$ cat src/rtl/dzcpu_ucode_sequencer_pkg.sv
// Shared definitions for the dzcpu microcode sequencer: flow codes, the JCB escape op,
// uop field slices and the sequencer state encoding.
package dzcpu_ucode_sequencer_pkg;

  localparam logic [3:0] FLOW_OP           = 4'd0;
  localparam logic [3:0] FLOW_INC          = 4'd1;
  localparam logic [3:0] FLOW_EOF          = 4'd2;
  localparam logic [3:0] FLOW_INC_EOF      = 4'd3;
  localparam logic [3:0] FLOW_EOF_FU       = 4'd4;
  localparam logic [3:0] FLOW_INC_EOF_FU   = 4'd5;
  localparam logic [3:0] FLOW_INC_EOF_Z    = 4'd6;
  localparam logic [3:0] FLOW_INC_EOF_NZ   = 4'd7;
  localparam logic [3:0] FLOW_UPDATE_FLAGS = 4'd8;
  localparam logic [3:0] FLOW_NOP          = 4'd9;

  // Escape to the 0xCB table: next uPC comes from the CB LUT for the byte on the bus.
  localparam logic [4:0] OP_JCB = 5'h1f;

  typedef enum logic [1:0] {
    ST_IDLE   = 2'd0,
    ST_DECODE = 2'd1,
    ST_EXEC   = 2'd2
  } state_e;

  typedef struct packed {
    logic advance;
    logic fin;
    logic inc_pc;
    logic update_flags;
  } flow_ctl_t;

  function automatic logic [3:0] uop_flow(input logic [12:0] uop);
    return uop[12:9];
  endfunction

  function automatic logic [4:0] uop_op(input logic [12:0] uop);
    return uop[8:4];
  endfunction

  function automatic logic [3:0] uop_operand(input logic [12:0] uop);
    return uop[3:0];
  endfunction

endpackage

$ cat src/rtl/dzcpu_ucode_sequencer_flow_decode.sv
// Combinational decode of a uop flow field plus Z flag into sequencing controls.
module dzcpu_ucode_sequencer_flow_decode
  import dzcpu_ucode_sequencer_pkg::*;
(
  input  logic [3:0] flow,
  input  logic       flag_z,
  output flow_ctl_t  ctl
);

  always_comb begin
    ctl = '0;
    case (flow)
      FLOW_OP, FLOW_NOP: ctl.advance = 1'b1;
      FLOW_INC: begin
        ctl.advance = 1'b1;
        ctl.inc_pc  = 1'b1;
      end
      FLOW_UPDATE_FLAGS: begin
        ctl.advance      = 1'b1;
        ctl.update_flags = 1'b1;
      end
      FLOW_EOF: ctl.fin = 1'b1;
      FLOW_INC_EOF: begin
        ctl.fin    = 1'b1;
        ctl.inc_pc = 1'b1;
      end
      FLOW_EOF_FU: begin
        ctl.fin          = 1'b1;
        ctl.update_flags = 1'b1;
      end
      FLOW_INC_EOF_FU: begin
        ctl.fin          = 1'b1;
        ctl.inc_pc       = 1'b1;
        ctl.update_flags = 1'b1;
      end
      FLOW_INC_EOF_Z: begin
        ctl.inc_pc  = 1'b1;
        ctl.fin     = flag_z;
        ctl.advance = ~flag_z;
      end
      FLOW_INC_EOF_NZ: begin
        ctl.inc_pc  = 1'b1;
        ctl.fin     = ~flag_z;
        ctl.advance = flag_z;
      end
      // Unassigned codes behave like nop so a stray ROM word cannot wedge the sequencer.
      default: ctl.advance = 1'b1;
    endcase
  end

endmodule

$ cat src/rtl/dzcpu_ucode_sequencer.sv
// dzcpu microcode sequencer: decodes opcodes via external flow LUTs and walks the
// microcode ROM one uop per cycle, emitting uop fields and PC/flag strobes.
module dzcpu_ucode_sequencer
  import dzcpu_ucode_sequencer_pkg::*;
#(
  parameter int               UPC_W     = 8,
  parameter logic [UPC_W-1:0] RESET_UPC = '0
) (
  input  logic             iClock,
  input  logic             iReset,
  input  logic [7:0]       iMemData,
  output logic [7:0]       oMop,
  input  logic [UPC_W-1:0] iFlowIdx,
  input  logic [UPC_W-1:0] iCbFlowIdx,
  output logic [UPC_W-1:0] oUopAddr,
  input  logic [12:0]      iUop,
  input  logic             iFlagZ,
  input  logic             iStall,
  input  logic             iIrqReq,
  input  logic [UPC_W-1:0] iIrqFlowIdx,
  output logic             oIrqAck,
  output logic             oUopValid,
  output logic [4:0]       oOp,
  output logic [3:0]       oOperand,
  output logic             oIncPc,
  output logic             oUpdateFlags,
  output logic             oEof,
  output logic [1:0]       oDbgState
);

  // Handshake: the sequencer never waits on the datapath. A uop is issued on every cycle
  // where oUopValid=1; iStall=1 suppresses issue and freezes all state, so a stalled uop
  // is re-presented unchanged on the first cycle iStall drops.

  state_e           state;
  logic [UPC_W-1:0] upc;
  logic [7:0]       opcode;
  logic             irq_ack_q;

  flow_ctl_t        ctl;
  logic             is_exec;
  logic             is_jcb;
  logic             issue;
  logic [UPC_W-1:0] next_upc;

  dzcpu_ucode_sequencer_flow_decode u_flow_decode (
    .flow   (uop_flow(iUop)),
    .flag_z (iFlagZ),
    .ctl    (ctl)
  );

  assign is_exec  = (state == ST_EXEC);
  assign is_jcb   = is_exec && (uop_op(iUop) == OP_JCB);
  assign issue    = is_exec && !iStall;
  assign next_upc = (upc == {UPC_W{1'b1}}) ? RESET_UPC : upc + 1'b1;

  // The CB LUT needs the byte after 0xCB in the same cycle as the JCB uop.
  assign oMop         = (state == ST_DECODE || is_jcb) ? iMemData : opcode;
  assign oUopAddr     = upc;
  assign oUopValid    = issue;
  assign oOp          = issue ? uop_op(iUop) : '0;
  assign oOperand     = issue ? uop_operand(iUop) : '0;
  assign oIncPc       = issue && ctl.inc_pc;
  assign oUpdateFlags = issue && ctl.update_flags;
  assign oEof         = issue && !is_jcb && ctl.fin;
  assign oIrqAck      = irq_ack_q && !iStall;
  assign oDbgState    = state;

  always_ff @(posedge iClock or posedge iReset) begin
    if (iReset) begin
      state     <= ST_IDLE;
      upc       <= RESET_UPC;
      opcode    <= '0;
      irq_ack_q <= 1'b0;
    end else if (!iStall) begin
      irq_ack_q <= 1'b0;
      case (state)
        ST_IDLE: state <= ST_DECODE;
        ST_DECODE: begin
          opcode <= iMemData;
          upc    <= iFlowIdx;
          state  <= ST_EXEC;
        end
        ST_EXEC: begin
          if (is_jcb) begin
            opcode <= iMemData;
            upc    <= iCbFlowIdx;
          end else if (ctl.fin) begin
            // Interrupts are only taken at an instruction boundary, skipping DECODE.
            if (iIrqReq) begin
              upc       <= iIrqFlowIdx;
              irq_ack_q <= 1'b1;
            end else begin
              state <= ST_DECODE;
            end
          end else if (ctl.advance) begin
            upc <= next_upc;
          end
        end
        default: state <= ST_IDLE;
      endcase
    end
  end

endmodule

$ cat config.mk
export PLATFORM = asap7
export DESIGN_NAME = dzcpu_ucode_sequencer
export DESIGN_NICKNAME = d
export VERILOG_FILES = /design/src/rtl/dzcpu_ucode_sequencer_pkg.sv /design/src/rtl/dzcpu_ucode_sequencer_flow_decode.sv /design/src/rtl/dzcpu_ucode_sequencer.sv
export SDC_FILE = /design/constraint.sdc
export NUM_CORES = 1
export LEC_CHECK = 0
export BUFFER_PORTS_ARGS = -buffer_cell BUFx2_ASAP7_75t_R
export CORE_ASPECT_RATIO = 0.7
export CORE_MARGIN = 1
export CORE_UTILIZATION = 45
export CORNER = WC
export DETAILED_ROUTE_END_ITERATION = 12
export PLACE_DENSITY = 0.84
export SLEW_MARGIN = 15
export SYNTH_ARGS = -nofsm -noshare
export SYNTH_HDL_FRONTEND = slang
export SYNTH_SLANG_ARGS = --single-unit
export TNS_END_PERCENT = 5
$ cat constraint.sdc
# times in ps, capacitances in fF
create_clock -name iClock -period 780 [get_ports iClock]
set_input_delay 195 -clock iClock [delete_from_list [all_inputs] [get_ports iClock]]
set_output_delay 195 -clock iClock [all_outputs]
set_load 0.5 [all_outputs]
==> results.md, run 1 <==
* Row count at 22
* Core ar. at 51.0 sq um
* P&R area growth vs syn at 32.3%
* Post-route setup TNS at 0 ps
* CTS tree: done
* IO Pins at 82
* Starting density of the core at 45.8%
* Synth Register Bits at 19
* Commonest non-fill, non-tap cells in the layout: BUFx2, NAND2x1, DFFASRHQNx1, TIEHIx1
* Crit share post-route at 90.5%
* Share of post-route cells with drive strength above 1 at 49.5%
* CTS H-tree lvls at 1
* Worst path depth at 6
* Final hold violations at 0
* Setup bufs post-CTS at 0
* Final-report setup violation count at 0
* Crit path cell chain: INVx1, NAND2x1, NAND2x2, NOR2x1, AO21x1, BUFx2
* Relative slew slack at 37.2%
* First-pass GRT wire length at 892 um
* CTS Hold Bufs at 0
* M3 WL at 232 um
* Clock Tree Root: BUFx2
* Clk_skew at 5.61 ps
* WP buf/inv at 2
* Area of the multi-input gates at 14.4 sq um
* Slew @ Worst Pin at 201 ps
* Die area at 85.2 sq um
* RSZ-0062 raised after global routing: false
* Worst-Skew Late Latency at 68 ps
* Synth Warn # at 1
* Routed vias/inst at 6.34
* WL final at 552 um
* Average size of a mapped cell at 0.126 sq um
* Register-to-Register Path Depth at 5
* Final cell count without fillers at 325
* Slew Limit Fails at 0
* Synth area leaders: DFFASRHQNx1, NAND2x1, OA21x2
* Hold depth at 2
* Worst vdd rail ir drop at 2090 uV
* # diodes at 0
* Total CTS buffers at 3
* Crit. End Element: primary output
* Final HPWL DP at 455 um
* Final nets at 332
* Largest net degree at the start of global routing at 20
* Data required, critical path at 585 ps
* Netlist cell types at 34
* Resized Gates After CTS at 0
* DP Cell Count at 319
* Share of the synthesized area in the top cell type at 30.8%
* Port Buf Inserts at 81
* Min cycle time layout at 706 ps
* Fill cells at 297
* CP startpoint kind: flop
* Critical path class: flop to primary output
* Cells after synthesis at 186
* Die Span Y at 8.03 um
* DR WL M4 at 84 um
* Register Area at 7.20 sq um
* Power per cell area at 5460 nW/um^2
* Antenna-violating nets left at 0
* CP Data Arrival Time at 511 ps
* Initial DRC count at 58
* Horiz. Die Dim at 10.6 um
* Worst hold path class: flop to flop
* Max Cap Violations at 0
* Vias in the first global route at 1998
* Sink Count at 19
* Gpl congestion at 0.541
* Detailed-route DRC error count at 0
* Vias at 2059
* Crit path largest cell delay at 159 ps
* Commonest non-fill, non-tap cell in the layout: BUFx2
* Status: finished, final reports clean
* Crit-path leading delay family: flip-flops
* Synth area leader: DFFASRHQNx1
* Clock tree buffer depth at 2
* GR Util All Layers at 8.10%
* Max FO, Critical Path at 16
* Wire length per cell at 1.70 um
* Static Leak at 317 nW
* Syn Std Cell Area at 23.4 sq um
* Seq/Total Area, Yosys at 30.8%
* Drt first pass iters at 4
* Crit path max-delay cell type: DFFASRHQNx1
* Upper clock frequency limit at 1.42 GHz
* Clock slew at reported path FFs at 52 ps
* GRT overflow at 0
* DRT M2 WL at 193 um
tightest hold or removal path, stage by stage (launching register included):
cell	delay (ps)
DFFASRHQNx1	95
NAND2x1	17
OA21x2	24
where the power goes:
group | internal [W] | switching, W
registers | 0.0000387 | 0.0000146
clock network | 0.00000407 | 0.00000708
logic | 0.0000604 | 0.0000436
sequential cells by signal (all words and copies together), names as in the netlist:
register   cells
oUopAddr       8
oDbgState      2
opcode         8
irq_ack_q      1
per-layer routing:
metal / track usage [%] / part of all wire, % / vias up
M1: - / - / 811
M4: 4.45 / 15 / 41
M2: 17.1 / 35 / 1039
M3: 14.4 / 42 / 168
M6: 0 / 0 / 0
M7: 0 / 0 / -
M5: 4.13 / 7.2 / 0
logic make-up (layout without fill, tap and decap cells):
group,count (synthesis),in the layout,share of synthesized area (%)
simple gates,81,81,32.4
flops,19,19,30.8
other cells,1,19,0.187
compound gates,52,52,25.1
xor+xnor,6,6,4.24
buf+inv,27,104,7.24
stage by stage:
stage	instance area, sq um	utilization, %	total power (W)	worst slack [ps]	hold WS, ps
after floorplan	24.2	-	0.000135	146	100
after global placement	30.4	59.7	0.000156	85.5	104
after detailed placement	30.4	59.7	0.000158	78.7	104
after CTS	30.7	60.2	0.000169	78.1	104
after global routing	30.9	60.6	0.000176	53.6	107
final	30.9	60.6	0.000169	74.3	102
layout make-up:
class / instances / share of cell area (%)
multi-input combinational: 139 / 46.7
sequential: 19 / 23.3
timing repair buffer: 83 / 19.8
tap: 44 / 4.15
tie: 19 / 2.69
inverter: 17 / 2.50
clock buffer: 4 / 0.943
cells in the mapped netlist, drive strengths merged:
master and instances:
OR3 6, AO221 3, AND3 12, DFFASRHQN 19
AND4 5, AO22 1, AO211 1, OR5 1
AO21 16, OA21 17, AOI211 1, AND5 1
TIEHI 1, BUF 10, AND2 17, XOR2 1
INV 17, OA31 2, XNOR2 5, OA211 6
OAI22 1, OR4 3, OAI21 3, NAND3 1
NAND2 23, NOR2 11, OR2 1, AO32 1
worst paths after layout:
kind / startpoint / endpoint / slack, ps
min in group asynchronous: iReset / opcode[5] / 134
max: oDbgState[0] / oMop[6] / 74
max in group asynchronous: iReset / opcode[7] / 557
min: oUopAddr[7] / oUopAddr[7] / 102
max reg2reg: oDbgState[0] / oUopAddr[4] / 254
min reg2reg: oUopAddr[7] / oUopAddr[7] / 102
(Power assumes the default switching activity.)
==> run 2, diff against run 1 <==
--- a/config.mk
+++ b/config.mk
@@ -5,13 +5,14 @@
 export SDC_FILE = /design/constraint.sdc
 export NUM_CORES = 1
 export LEC_CHECK = 0
+export ABC_AREA = 1
 export BUFFER_PORTS_ARGS = -buffer_cell BUFx2_ASAP7_75t_R
 export CORE_ASPECT_RATIO = 0.7
 export CORE_MARGIN = 1
 export CORE_UTILIZATION = 45
 export CORNER = WC
 export DETAILED_ROUTE_END_ITERATION = 12
-export PLACE_DENSITY = 0.84
+export PLACE_DENSITY = 0.82
 export SLEW_MARGIN = 15
 export SYNTH_ARGS = -nofsm -noshare
 export SYNTH_HDL_FRONTEND = slang
==> run 2 against run 1 <==
Against the previous run: synthesized area rose by 14%; worst setup slack got worse by 14 ps; die area up 11%; critical path type unchanged; critical endpoint is now oMop[5]; largest cell class unchanged; largest power group unchanged.
==> results.md, run 2 <==
* Post-route setup TNS at 0 ps (unchanged)
* Core ar. at 56.7 sq um (+11%)
* Commonest non-fill, non-tap cell in the layout: BUFx2
* Crit. End Element: primary output
* Relative slew slack at 23.1% (-14 points)
* Die area at 94.5 sq um (+11%)
* Antenna-violating nets left at 0 (unchanged)
* Worst hold path class: flop to flop
* Total CTS buffers at 3 (unchanged)
* Max Cap Violations at 0 (unchanged)
* CP startpoint kind: flop
* Final nets at 386 (+16%)
* Register Area at 7.20 sq um (unchanged)
* Largest net degree at the start of global routing at 20 (unchanged)
* Setup crit start: oDbgState[0]
* Horiz. Die Dim at 11.2 um (+5.5%)
* Share of the synthesized area in the top cell type at 27.0% (-3.8 points)
* Max FO, Critical Path at 16 (unchanged)
* Netlist cell types at 26 (-24%)
* Commonest non-fill, non-tap cells in the layout: BUFx2, INVx1, NOR2x1, OAI21x1, NAND2x1
* Port Buf Inserts at 81 (unchanged)
* Row count at 23 (+4.5%)
* Upper clock frequency limit at 1.39 GHz (-2.0%)
* Clk_skew at 4.85 ps (-0.752 ps)
* Dpl cell area at 33.7 sq um (+11%)
* Critical path class: flop to primary output
* Final WS setup at 59.9 ps (-14.4 ps)
* Synth Register Bits at 19 (unchanged)
* WP buf/inv at 2 (unchanged)
* Syn Std Cell Area at 26.6 sq um (+14%)
* Vias in the first global route at 2170 (+8.6%)
* First-pass GRT wire length at 889 um (-0.34%)
* Detailed-route DRC error count at 0 (unchanged)
* Fill cells at 337 (+13%)
* Drt first pass iters at 4 (unchanged)
* # diodes at 0 (unchanged)
* Reg2reg end: opcode[4]
* Clock tree buffer depth at 2 (unchanged)
* Top FF cell, synth: DFFASRHQNx1
* GRT overflow at 0 (unchanged)
* Reg-to-reg slack, setup at 206 ps (-47 ps)
* Crit path max-delay cell type: DFFASRHQNx1
* Final instance area at 34.3 sq um (+11%)
* Crit path largest cell delay at 136 ps (-24 ps)
* R2r startpoint: oDbgState[0]
* M3 WL at 235 um (+1.3%)
* DRT M2 WL at 198 um (+2.6%)
* Average size of a mapped cell at 0.112 sq um (-11%)
* Crit path cell chain: NAND2x2, NOR3x1, NOR2x1, BUFx2, NOR2x1, AO21x1, BUFx2
* Power per cell area at 4580 nW/um^2 (-16%)
* Slew Limit Fails at 0 (unchanged)
* Gpl congestion at 0.528 (-2.5%)
* Area of the multi-input gates at 16.0 sq um (+11%)
* Vias at 2202 (+6.9%)
* Static Leak at 348 nW (+9.7%)
* Starting density of the core at 47.0% (+1.2 points)
* Cells after synthesis at 238 (+28%)
* CTS Hold Bufs at 0 (unchanged)
* P&R area growth vs syn at 28.7%
* Routed vias/inst at 5.78 (-8.8%)
* Sink Count at 19 (unchanged)
* RSZ-0062 raised after global routing: false
* Min cycle time layout at 720 ps (+14.4 ps)
* Final hold violations at 0 (unchanged)
* Crit share post-route at 92.3% (+1.9 points)
* Worst path depth at 7 (+1)
* GR Util All Layers at 7.42% (-0.69 points)
* Fin util at 60.5% (-0.15 points)
* IO Pins at 82 (unchanged)
* Data required, critical path at 585 ps (about the same)
* Status: finished, final reports clean
* DR WL M4 at 65 um (-23%)
* Synth Warn # at 1 (unchanged)
* Share of post-route cells with drive strength above 1 at 35.2% (-14 points)
* Critical path destination: oMop[5]
* CP Data Arrival Time at 525 ps (+14 ps)
* Slew @ Worst Pin at 246 ps (+45.1 ps)
* Final-report setup violation count at 0 (unchanged)
* Uppermost layer routed: M5
* Worst slack at placement at 87.0 ps (+8.34 ps)
* Seq/Total Area, Yosys at 27.0% (-3.8 points)
* Final HPWL DP at 480 um (+5.4%)
* Synth area leader: DFFASRHQNx1
* Crit-path leading delay family: simple AND/OR/NAND/NOR gates
* Synth cell count leaders: INVx1, NOR2x1, OAI21x1, NAND2x1, AOI21x1
* WL final at 557 um (+0.91%)
* Worst-Skew Late Latency at 68 ps (about the same)
* Synth area leaders: DFFASRHQNx1, OAI21x1, NOR2x1
* Register-to-Register Path Depth at 6 (+1)
* Most instantiated library cell after synthesis: INVx1
* Async S/R FF share, synth at 100% (unchanged)
* Clock Tree Root: BUFx2
* Die Span Y at 8.44 um (+5.1%)
* Clock slew at reported path FFs at 51 ps (about the same)
* Setup bufs post-CTS at 0 (unchanged)
* Wire length per cell at 1.46 um (-14%)
* Resized Gates After CTS at 0 (unchanged)
* CTS tree: done
* Worst vdd rail ir drop at 1990 uV (-5.0%)
* Initial DRC count at 41 (-29%)
* CTS H-tree lvls at 1 (unchanged)
-- run 2: logic make-up (layout without fill, tap and decap cells) --
logic type / Yosys count / in the layout / synth area share (%)
flip-flops: 19 / 19 / 27.0
XOR/XNOR: 2 / 2 / 1.20
AND/OR/NAND/NOR: 84 / 84 / 29.1
other: 1 / 19 / 0.164
AO/OA/AOI/OAI: 72 / 72 / 29.8
buffers and inverters: 60 / 139 / 12.7
-- run 2: worst min path at each step --
stage | from | to | cells after the start
after floorplan | opcode[6] | opcode[6] | 3
after global placement | opcode[7] | opcode[7] | 3
after global routing | opcode[2] | opcode[2] | 3
after CTS | opcode[7] | opcode[7] | 3
final | opcode[7] | opcode[7] | 3
after detailed placement | opcode[7] | opcode[7] | 3
-- run 2: area by class of cell --
| cell class | instances | share of cell area [%] |
|---|---|---|
| tie cells | 19 | 2.42 |
| flip-flops and latches | 19 | 21.0 |
| multi-input cells | 158 | 46.7 |
| well taps | 46 | 3.91 |
| inverters | 50 | 6.68 |
| repair buffers | 85 | 18.4 |
| clock buffers | 4 | 0.851 |
-- run 2: layer usage --
layer,up-vias,track usage [%]
M1,907,-
M2,1111,14.6
M3,131,13.7
M4,53,4.09
M5,0,4.43
M6,0,0
M7,-,0
-- run 2: where the power goes --
part,switching [W],internal (W)
sequential,0.00000680,0.0000370
combinational,0.0000567,0.0000449
clock,0.00000717,0.00000407
total,0.0000707,0.0000859
-- run 2: metrics by stage --
step / power, W / hold WS (ps) / instances
2_1_floorplan: 0.000126 / 101 / 256
3_3_place_gp: 0.000145 / 105 / 375
3_5_place_dp: 0.000147 / 106 / 375
4_1_cts: 0.000158 / 105 / 379
5_1_grt: 0.000164 / 110 / 381
6_report: 0.000157 / 105 / 381
-- run 2: worst register-to-register path: cells and delay by family, from the launching register on --
kind                   cells  stage delay (ps)
buffers and inverters      1               55
flip-flops                 1              136
AND/OR/NAND/NOR            3              192
AO/OA/AOI/OAI              2              159
==> run 3, diff against run 2 <==
--- a/config.mk
+++ b/config.mk
@@ -9,12 +9,12 @@
 export BUFFER_PORTS_ARGS = -buffer_cell BUFx2_ASAP7_75t_R
 export CORE_ASPECT_RATIO = 0.7
 export CORE_MARGIN = 1
-export CORE_UTILIZATION = 45
+export CORE_UTILIZATION = 40
 export CORNER = WC
 export DETAILED_ROUTE_END_ITERATION = 12
-export PLACE_DENSITY = 0.82
+export PLACE_DENSITY = 0.75
 export SLEW_MARGIN = 15
 export SYNTH_ARGS = -nofsm -noshare
 export SYNTH_HDL_FRONTEND = slang
 export SYNTH_SLANG_ARGS = --single-unit
-export TNS_END_PERCENT = 5
+export TNS_END_PERCENT = 10
==> constraint.sdc (replaced) <==
# times in ps, capacitances in fF
create_clock -name iClock -period 780 [get_ports iClock]
set_input_delay 156 -clock iClock [delete_from_list [all_inputs] [get_ports iClock]]
set_output_delay 156 -clock iClock [all_outputs]
set_load 0.5 [all_outputs]
==> run 3 against run 2 <==
Against the previous run: register-to-register slack got worse by 6 ps; clock power about the same; clock-buffer cell count unchanged; highest routed layer unchanged; global-route usage decreased by 0.36 points; largest cell class unchanged; total power decreased by 0.46%; first-iteration DRC count increased by 4.9%; via count decreased by 0.18%.
==> results.md, run 3 (same netlist as run 2, synthesis figures left out) <==
* GRT overflow at 0 (unchanged)
* Slew @ Worst Pin at 247 ps (+0.641 ps)
* Core ar. at 63.0 sq um (+11%)
* Clk pwr share at 7.0% (-0.2 points)
* Worst hold path class: flop to flop
* CP startpoint kind: flop
* Commonest non-fill, non-tap cell in the layout: BUFx2
* Vias at 2198 (-0.18%)
* Relative slew slack at 22.9% (-0.20 points)
* Gpl congestion at 0.524 (-0.76%)
* Clock slew at reported path FFs at 52 ps (about the same)
* Die area at 104 sq um (+9.8%)
* Crit path cell chain: NAND2x2, NOR3x1, NOR2x1, NOR2x1, AO21x1, BUFx2
* Share of total power in combinational logic at 65.0% (about the same)
* Dpl cell area at 33.6 sq um (-0.26%)
* Final-report setup violation count at 0 (unchanged)
* Upper clock frequency limit at 1.34 GHz (-3.8%)
* WL final at 576 um (+3.4%)
* Crit path max-delay cell type: DFFASRHQNx1
* Setup bufs post-CTS at 0 (unchanged)
* Switch Pwr at 0.0000705 W (-0.33%)
* Die Span Y at 8.83 um (+4.6%)
* Max FO, Critical Path at 16 (unchanged)
* Final HPWL DP at 492 um (+2.4%)
* Share of post-route cells with drive strength above 1 at 34.7% (-0.48 points)
* Commonest non-fill, non-tap cells in the layout: BUFx2, INVx1, NOR2x1, OAI21x1, NAND2x1
* Crit share post-route at 96.0% (+3.7 points)
* Row count at 24 (+4.3%)
* Setup crit start: oDbgState[0]
* Critical path class: flop to primary output
* Crit-path leading delay family: simple AND/OR/NAND/NOR gates
* Worst-Skew Late Latency at 69 ps (about the same)
* # diodes at 0 (unchanged)
* Final hold violations at 0 (unchanged)
* WP buf/inv at 1 (-1)
* Switch share at 45.1% (+0.059 points)
* P&R area growth vs syn at 27.4%
* Min cycle time layout at 749 ps (+28.8 ps)
* Max Cap Violations at 0 (unchanged)
* Wire length per cell at 1.52 um (+4.0%)
* Power per cell area at 4600 nW/um^2 (+0.52%)
* Status: finished, final reports clean
* R2r startpoint: oDbgState[0]
* RSZ-0062 raised after global routing: false
* Total CTS buffers at 3 (unchanged)
* Routed vias/inst at 5.80 (+0.35%)
* Clock tree buffer depth at 2 (unchanged)
* Critical path destination: oMop[2]
* Initial DRC count at 43 (+4.9%)
* Vias in the first global route at 2143 (-1.2%)
* CP Data Arrival Time at 593 ps (+68 ps)
* GR Util All Layers at 7.06% (-0.36 points)
* Starting density of the core at 42.3% (-4.7 points)
* Reg-to-reg slack, setup at 200 ps (-6 ps)
* Reg2reg end: opcode[6]
* Sink Count at 19 (unchanged)
* Seq pwr share at 28.0% (about the same)
* CTS tree: done
* Final nets at 382 (-1.0%)
* Int Power at 0.0000855 W (-0.56%)
* Drt first pass iters at 2 (-2)
* CTS H-tree lvls at 1 (unchanged)
* Worst vdd rail ir drop at 1200 uV (-40%)
* First-pass GRT wire length at 943 um (+6.1%)
* Register-to-Register Path Depth at 6 (unchanged)
* Detailed-route DRC error count at 0 (unchanged)
* Static Leak at 340 nW (-2.2%)
* Clk_skew at 6.74 ps (+1.89 ps)
* Crit. End Element: primary output
* Largest net degree at the start of global routing at 20 (unchanged)
* IO Pins at 82 (unchanged)
* Antenna-violating nets left at 0 (unchanged)
* Crit path largest cell delay at 137 ps (about the same)
* Most common cell type on the critical path: NOR2x1
* Worst path depth at 6 (-1)
* Port Buf Inserts at 81 (unchanged)
* Post-route setup TNS at 0 ps (unchanged)
* Clock Tree Root: BUFx2
* Data required, critical path at 624 ps (+39 ps)
* CTS Hold Bufs at 0 (unchanged)
* Slew Limit Fails at 0 (unchanged)
* Resized Gates After CTS at 0 (unchanged)
* Final instance area at 33.9 sq um (-0.98%)
* Horiz. Die Dim at 11.8 um (+5.0%)
run 3: changes by cell type in the layout (fill, tap and decap cells not counted):
cell    before  now
BUFx2       87   85
BUFx4f       1    0
BUFx6f       1    0
INVx1       48   47
INVx2        0    1
run 3: layout make-up:
type	count	area, sq um
flip-flops and latches	19	7.20
well taps	48	1.40
repair buffers	81	5.90
tie cells	19	0.831
clock buffers	4	0.292
fillers	360	29.0
multi-input cells	158	16.0
inverters	50	2.30
run 3: worst min-delay path by stage:
stage                     start        end  cells past startpoint
finish                opcode[0]  opcode[0]                      3
CTS                   opcode[0]  opcode[0]                      3
detailed placement    opcode[0]  opcode[0]                      3
global placement      opcode[1]  opcode[1]                      3
floorplan             opcode[6]  opcode[6]                      3
global route        iMemData[7]  opcode[7]                      3
run 3: per-layer routing:
layer	vias up	global-route usage (%)	wire, um
M1	899	-	-
M2	1100	15.0	216
M3	141	12.7	239
M4	58	3.67	70
M5	0	3.36	49
M6	0	0	0
M7	-	0	0
run 3: worst min-delay path: stages, from the launching register on:
cell         delay, ps
DFFASRHQNx1         86
INVx1               17
NAND2x1             20
OAI21x1             13
run 3: stage by stage:
stage	util (%)	hold WS [ps]	total power [W]	setup slack [ps]	instances
2_1_floorplan	-	101	0.000126	196	256
6_report	53.9	104	0.000156	31.1	379
4_1_cts	53.9	105	0.000158	29.9	379
5_1_grt	53.9	107	0.000164	6.82	379
3_5_place_dp	53.4	105	0.000147	106	375
3_3_place_gp	53.4	105	0.000145	114	375
run 3: power by group through the flow:
| stage | clock network [W] | logic (W) | registers [W] |
|---|---|---|---|
| final | 0.0000110 | 0.000102 | 0.0000437 |
| after global routing | 0.0000120 | 0.000108 | 0.0000443 |
| after CTS | 0.0000114 | 0.000102 | 0.0000438 |
| after detailed placement | 0 | 0.000102 | 0.0000445 |
| after global placement | 0 | 0.000101 | 0.0000443 |
| after floorplan | 0 | 0.0000821 | 0.0000438 |
